File: src/rtl/spike_rate_decoder_pkg.sv
// Types and default sizes shared by the spike-rate decoder and the network wrapper.
package snn_pkg;

  typedef enum logic {
    IDLE  = 1'b0,
    COUNT = 1'b1
  } snn_state_t;

  localparam int SNN_N_CH  = 4;
  localparam int SNN_CNT_W = 8;
  localparam int SNN_WIN_W = 8;

  // Keeps select ports at least one bit wide for a single-channel build.
  function automatic int sel_width(input int n);
    return (n > 1) ? $clog2(n) : 1;
  endfunction

endpackage

File: src/rtl/spike_rate_decoder_if.sv
// Control, spike and readout bundle of the spike-rate decoder.
interface spike_rate_decoder_if
  import snn_pkg::*;
#(
  parameter int N_CH  = SNN_N_CH,
  parameter int CNT_W = SNN_CNT_W,
  parameter int WIN_W = SNN_WIN_W
);
  localparam int SEL_W = sel_width(N_CH);

  logic             enable;
  logic [WIN_W-1:0] win_len;
  logic [N_CH-1:0]  spike_in;
  logic [SEL_W-1:0] sel;
  logic [CNT_W-1:0] count_out;
  logic             count_valid;
  logic [SEL_W-1:0] winner;
  logic             any_spike;
  logic             overflow;

  modport master (
    output enable, win_len, spike_in, sel,
    input  count_out, count_valid, winner, any_spike, overflow
  );

  modport slave (
    input  enable, win_len, spike_in, sel,
    output count_out, count_valid, winner, any_spike, overflow
  );

endinterface

File: src/rtl/spike_rate_decoder_counter.sv
// One channel: rising-edge detect, saturating window accumulator and sticky saturation flag.
module spike_counter_sat #(
  parameter int CNT_W = 8
) (
  input  logic             clk,
  input  logic             rst_n,
  input  logic             i_spike,
  input  logic             i_count_en,
  input  logic             i_clear,
  output logic [CNT_W-1:0] o_next_acc,
  output logic             o_next_sat
);
  logic             r_prev;
  logic [CNT_W-1:0] r_acc;
  logic             r_sat;
  logic             w_edge;
  logic             w_full;

  assign w_edge = i_spike & ~r_prev;
  assign w_full = (r_acc == '1);

  // Saturation is flagged when an edge arrives that the full accumulator cannot hold.
  assign o_next_acc = (w_edge && !w_full) ? r_acc + CNT_W'(1) : r_acc;
  assign o_next_sat = r_sat | (w_edge & w_full);

  always_ff @(posedge clk) begin
    if (!rst_n) begin
      r_prev <= 1'b0;
      r_acc  <= '0;
      r_sat  <= 1'b0;
    end else begin
      r_prev <= i_spike;
      if (i_clear) begin
        r_acc <= '0;
        r_sat <= 1'b0;
      end else if (i_count_en) begin
        r_acc <= o_next_acc;
        r_sat <= o_next_sat;
      end
    end
  end

endmodule

File: src/rtl/spike_rate_decoder.sv
// Windowed spike-rate decoder: per-channel edge counts latched at each window end, plus argmax.
module spike_rate_decoder
  import snn_pkg::*;
#(
  parameter int N_CH  = SNN_N_CH,
  parameter int CNT_W = SNN_CNT_W,
  parameter int WIN_W = SNN_WIN_W
) (
  input logic clk,
  input logic rst_n,
  spike_rate_decoder_if.slave bus
);
  localparam int SEL_W = sel_width(N_CH);

  snn_state_t       r_state;
  logic [WIN_W-1:0] r_win_reg;
  logic [WIN_W-1:0] r_win_cnt;
  logic [CNT_W-1:0] r_result [N_CH];
  logic             r_count_valid;
  logic [SEL_W-1:0] r_winner;
  logic             r_any_spike;
  logic             r_overflow;

  logic [CNT_W-1:0] w_next_acc [N_CH];
  logic [N_CH-1:0]  w_next_sat;
  logic             w_counting;
  logic             w_last;
  logic             w_clear;
  logic [CNT_W-1:0] w_best;
  logic [SEL_W-1:0] w_winner;

  assign w_counting = (r_state == COUNT);
  assign w_last     = w_counting && (r_win_cnt == r_win_reg - WIN_W'(1));
  assign w_clear    = w_counting && (!bus.enable || w_last);

  generate
    for (genvar gi = 0; gi < N_CH; gi++) begin : g_ch
      spike_counter_sat #(.CNT_W(CNT_W)) u_cnt (
        .clk        (clk),
        .rst_n      (rst_n),
        .i_spike    (bus.spike_in[gi]),
        .i_count_en (w_counting),
        .i_clear    (w_clear),
        .o_next_acc (w_next_acc[gi]),
        .o_next_sat (w_next_sat[gi])
      );
    end
  endgenerate

  // Strict compare keeps the lowest index on ties and index 0 when everything is zero.
  always_comb begin
    w_best   = '0;
    w_winner = '0;
    for (int i = 0; i < N_CH; i++) begin
      if (w_next_acc[i] > w_best) begin
        w_best   = w_next_acc[i];
        w_winner = SEL_W'(i);
      end
    end
  end

  always_ff @(posedge clk) begin
    if (!rst_n) begin
      r_state       <= IDLE;
      r_win_reg     <= '0;
      r_win_cnt     <= '0;
      r_count_valid <= 1'b0;
      r_winner      <= '0;
      r_any_spike   <= 1'b0;
      r_overflow    <= 1'b0;
      for (int i = 0; i < N_CH; i++) r_result[i] <= '0;
    end else begin
      r_count_valid <= 1'b0;
      case (r_state)
        IDLE: begin
          if (bus.enable && bus.win_len != '0) begin
            r_state   <= COUNT;
            r_win_reg <= bus.win_len;
            r_win_cnt <= '0;
          end
        end
        COUNT: begin
          // An abort beats a coinciding window end: results stay as they were.
          if (!bus.enable) begin
            r_state   <= IDLE;
            r_win_cnt <= '0;
          end else if (w_last) begin
            for (int i = 0; i < N_CH; i++) r_result[i] <= w_next_acc[i];
            r_count_valid <= 1'b1;
            r_winner      <= w_winner;
            r_any_spike   <= (w_best != '0);
            r_overflow    <= |w_next_sat;
            r_win_cnt     <= '0;
            if (bus.win_len == '0) r_state <= IDLE;
            else                   r_win_reg <= bus.win_len;
          end else begin
            r_win_cnt <= r_win_cnt + WIN_W'(1);
          end
        end
        default: r_state <= IDLE;
      endcase
    end
  end

  assign bus.count_out   = r_result[bus.sel];
  assign bus.count_valid = r_count_valid;
  assign bus.winner      = r_winner;
  assign bus.any_spike   = r_any_spike;
  assign bus.overflow    = r_overflow;

endmodule

File: src/flat_wrapper.sv
// flat-port wrapper written by rule: the top's interface ports become plain ports
module spike_rate_decoder_flat import snn_pkg::*;
#(
  parameter int N_CH  = SNN_N_CH,
  parameter int CNT_W = SNN_CNT_W,
  parameter int WIN_W = SNN_WIN_W
)
  (clk, rst_n, bus_enable, bus_win_len, bus_spike_in, bus_sel, bus_count_out, bus_count_valid, bus_winner, bus_any_spike, bus_overflow);
  spike_rate_decoder_if #(.N_CH(N_CH), .CNT_W(CNT_W), .WIN_W(WIN_W)) bus_i ();
  input logic clk;
  input logic rst_n;
  input wire logic [$bits(bus_i.enable)-1:0] bus_enable;
  input wire logic [$bits(bus_i.win_len)-1:0] bus_win_len;
  input wire logic [$bits(bus_i.spike_in)-1:0] bus_spike_in;
  input wire logic [$bits(bus_i.sel)-1:0] bus_sel;
  output wire logic [$bits(bus_i.count_out)-1:0] bus_count_out;
  output wire logic [$bits(bus_i.count_valid)-1:0] bus_count_valid;
  output wire logic [$bits(bus_i.winner)-1:0] bus_winner;
  output wire logic [$bits(bus_i.any_spike)-1:0] bus_any_spike;
  output wire logic [$bits(bus_i.overflow)-1:0] bus_overflow;
  assign bus_i.enable = bus_enable;
  assign bus_i.win_len = bus_win_len;
  assign bus_i.spike_in = bus_spike_in;
  assign bus_i.sel = bus_sel;
  assign bus_count_out = bus_i.count_out;
  assign bus_count_valid = bus_i.count_valid;
  assign bus_winner = bus_i.winner;
  assign bus_any_spike = bus_i.any_spike;
  assign bus_overflow = bus_i.overflow;
  spike_rate_decoder #(.N_CH(N_CH), .CNT_W(CNT_W), .WIN_W(WIN_W)) u_core (.clk(clk), .rst_n(rst_n), .bus(bus_i));
endmodule
File: config.mk
export PLATFORM = asap7
export DESIGN_NAME = spike_rate_decoder_flat
export DESIGN_NICKNAME = d
export VERILOG_FILES = /design/src/rtl/spike_rate_decoder_pkg.sv /design/src/rtl/spike_rate_decoder_if.sv /design/src/rtl/spike_rate_decoder_counter.sv /design/src/rtl/spike_rate_decoder.sv /design/src/flat_wrapper.sv
export SDC_FILE = /design/constraint.sdc
export NUM_CORES = 1
export LEC_CHECK = 0
export ABC_CLOCK_PERIOD_IN_PS = 700
export BUFFER_PORTS_ARGS = -buffer_cell BUFx2_ASAP7_75t_R
export CELL_PAD_IN_SITES_DETAIL_PLACEMENT = 0
export CELL_PAD_IN_SITES_GLOBAL_PLACEMENT = 1
export CORE_ASPECT_RATIO = 0.8
export CORE_MARGIN = 1.5
export CORE_UTILIZATION = 40
export CORNER = TC
export DETAILED_ROUTE_END_ITERATION = 16
export GPL_ROUTABILITY_DRIVEN = 0
export PLACE_DENSITY_LB_ADDON = 0.1
export SYNTH_ARGS = -nofsm -noshare
export SYNTH_HDL_FRONTEND = slang
export SYNTH_SLANG_ARGS = --single-unit
File: constraint.sdc
# times in ps, capacitances in fF
create_clock -name clk -period 700 [get_ports clk]
set_input_delay 70 -clock clk [delete_from_list [all_inputs] [get_ports clk]]
set_output_delay 70 -clock clk [all_outputs]
set_load 2 [all_outputs]
==> metrics.cfg <==
[drt]
vias_per_cell=7.45
drt_first_pass_iters=4
wl_per_cell_microns=2.21
wl_mm=2.16
ant_nets=0
drc=0
num_vias=7289
drtIter0Drc=152

[cells_and_area]
nNetsFinal=891
top_regs=u_core.g_ch.u_cnt.r_acc (32), u_core.r_result (32)
nFillCells=1250
num_antenna_cells=0
drive_above_1_share_pct=47.5
multi_input_area_sq_um=61.3
ff_latch_area_sq_um=27.4
area_growth_pct=14.3

[synthesis]
synth_most_common_cell=DFFHQNx1
synth_xor_area_share_pct=7.28
postSynthCellCount=768
avgSynthCellArea_sq_um=0.124
yosysSeqAreaShare_pct=28.8
synth_common_cells=94 x DFFHQNx1, 76 x OA211x2, 64 x NAND2x1
synth-compound-area-share_pct=28.5
yosys_register_bits=94
synth_nets=785
syn-cell-area_sq_um=95.2
ys_types=40
synth_adder_area_share_pct=0.552
synthSimpleGateAreaFrac_pct=27.7
synth_top_cell_by_area=DFFHQNx1
synth_top_area_share_pct=28.8
synth-main-ff-cell=DFFHQNx1
synth_comb_area_leader=compound AO/OA/AOI/OAI gates
synth.area.top_cells=DFFHQNx1 29%, OA211x2 9.3%, NAND2x1 5.9%
ys_warn_count=1
synthArstFlopShare_pct=0

[clock_network]
ctsHtreeMaxLevel=3
numCtsBuffers=9
path_clk_slew_ps=30
worstSkewPairLatency_ps=68
cts_root_buf=BUFx4
holdBufCountCts=0
clock-sinks=94
clockBufferDepth=2
cts_tree=built

[sta]
worst_slew_pin_slew_ps=183
finalHoldViolations=0
period_share_pct=103
fin_tns_setup_ps=-46.7
finalCriticalPeriod_ps=723
worst_slack_ps=-23.0
fin_skew_ps=5.36
rsz0062_at_grt=true
setup_viol=3
slew_headroom_pct=43.0
max_freq_mhz=1380
drv_slew=0

[floorplanning]
rows=50
die_h_microns=16.8
initial_utilization_pct=40.9
coreArea_sq_um=233
io-pin-count=30
dieWidth_microns=20.2
dieArea_sq_um=340

[power_and_ir_drop]
p_leak_nw=115
peakVddDrop_mv=1.10
power_density_nw_per_um2=3630

[placement]
place_ws_ps=-46.1
port_buffers=29
dp_hpwl_mm=1.61

[critical_path]
worstPathArrival_ps=788
critPathRequiredTime_ps=765
crit_type=flip-flop to flip-flop
cp_max_fo=7
endpoint_kind=flip-flop
cp-start-kind=flip-flop

[global_route]
grt_pass1_wl_mm=3.34
grt_pass1_vias=6559
grt_max_degree=53
grt-ovfl-total=0
track_usage_pct=7.65

[outcome]
outcome=complete, but fails checks
violations=setup timing

[hold_path]
hold_class=input pin to flip-flop

[job]
cap_violations=0

[cells by family (layout without fill, tap and decap cells)]
group           count (synthesis)  after routing
flops                          94             94
compound gates                238            238
xor+xnor                       43             43
buf+inv                       107            216
simple gates                  282            283
fa+ha+maj                       4              4
[worst paths after layout]
kind,startpoint,endpoint,slack (ps),cells past startpoint
min reg2reg,u_core.g_ch[3].u_cnt.r_sat$_SDFFE_PP0P_,u_core.g_ch[3].u_cnt.r_sat$_SDFFE_PP0P_,52,1
min,bus_spike_in[1],u_core.g_ch[1].u_cnt.r_prev$_SDFF_PN0_,19,2
max reg2reg,u_core.g_ch[1].u_cnt.r_acc[2]$_SDFFE_PP0P_,u_core.bus.winner[0]$_SDFFE_PN0P_,-23,23
max,u_core.g_ch[1].u_cnt.r_acc[2]$_SDFFE_PP0P_,u_core.bus.winner[0]$_SDFFE_PN0P_,-23,23
[power by group]
group	internal, mW	total, mW	switching (mW)
Clock	0.0381	0.0949	0.0568
Sequential	0.161	0.163	0.00263
Combinational	0.0741	0.137	0.0625
Total	0.273	0.395	0.122
[per-layer routing]
metal | GRT usage, % | routed length (microns)
M2 | 18.5 | 949
M3 | 15.4 | 1060
M4 | 1.93 | 129
M5 | 1.07 | 22
M6 | 0 | 0
M7 | 0 | 0
[cell type report]
| type | instances | share of cell area, % |
|---|---|---|
| repair buffers | 142 | 11.7 |
| multi-input cells | 568 | 56.4 |
| clock buffers | 11 | 1.22 |
| well taps | 100 | 2.68 |
| clock inverters | 4 | 0.496 |
| inverters | 59 | 2.39 |
| flip-flops and latches | 94 | 25.2 |
[layout by cell type, fill, tap and decap left out, types with 3 or more instances in the layout]
master      n
XNOR2x2    24
AO21x1     59
OA31x2      5
MAJx2       4
XOR2x2     17
NAND3x1     4
OR3x1      26
OR2x2      27
NAND2x1    64
OA211x2    76
AOI21x1    17
INVx1      58
AO22x1      3
NOR2x1     49
BUFx2      30
OA21x2     38
BUFx6f     12
DFFHQNx1   94
AO221x1     3
OR4x1      14
AO21x2      4
AND4x1      7
INVx3       3
BUFx4       9
AO211x2     5
AND2x2     45
OAI21x1    15
AND3x1     24
OR5x1       6
OA22x2      4
BUFx3     100
NOR3x1      9
[stage by stage]
stage          hold slack, ps  power, mW  instances  instance area, sq um  util [%]
6_report                 19.3      0.395        978                   109      46.8
5_1_grt                  12.4      0.407        978                   109      46.8
4_1_cts                  16.4      0.395        976                   109      46.7
3_5_place_dp             52.5      0.288        944                   105      45.0
3_3_place_gp             52.6      0.287        944                   105      45.0
2_1_floorplan            50.6      0.268        768                  95.3         -
[worst max-delay path: stages (launching register included)]
cell and delay, ps:
DFFHQNx1 59, OR4x2 61, BUFx6f 25, BUFx6f 16
NOR3x1 12, OA21x2 31, XNOR2x1 11, OR4x1 46
BUFx3 26, AOI221x1 23, BUFx6f 26, OA211x2 29
AO211x2 27, AND5x2 42, AND5x1 37, AO221x2 34
BUFx6f 26, BUFx6f 19, NAND2x1 10, AO32x1 34
OR3x1 30, OR5x1 38, OA21x2 22, OA211x2 31
[timing repair]
| action | in CTS | in global routing |
|---|---|---|
| endpoints found under the setup margin | 3 | 3 |
| gates cloned | 3 | 1 |
| setup buffers | 14 | 1 |
| pin swaps | 19 | 3 |
| gates resized for setup | 20 | 2 |
Power figures use the tool's default switching activity.
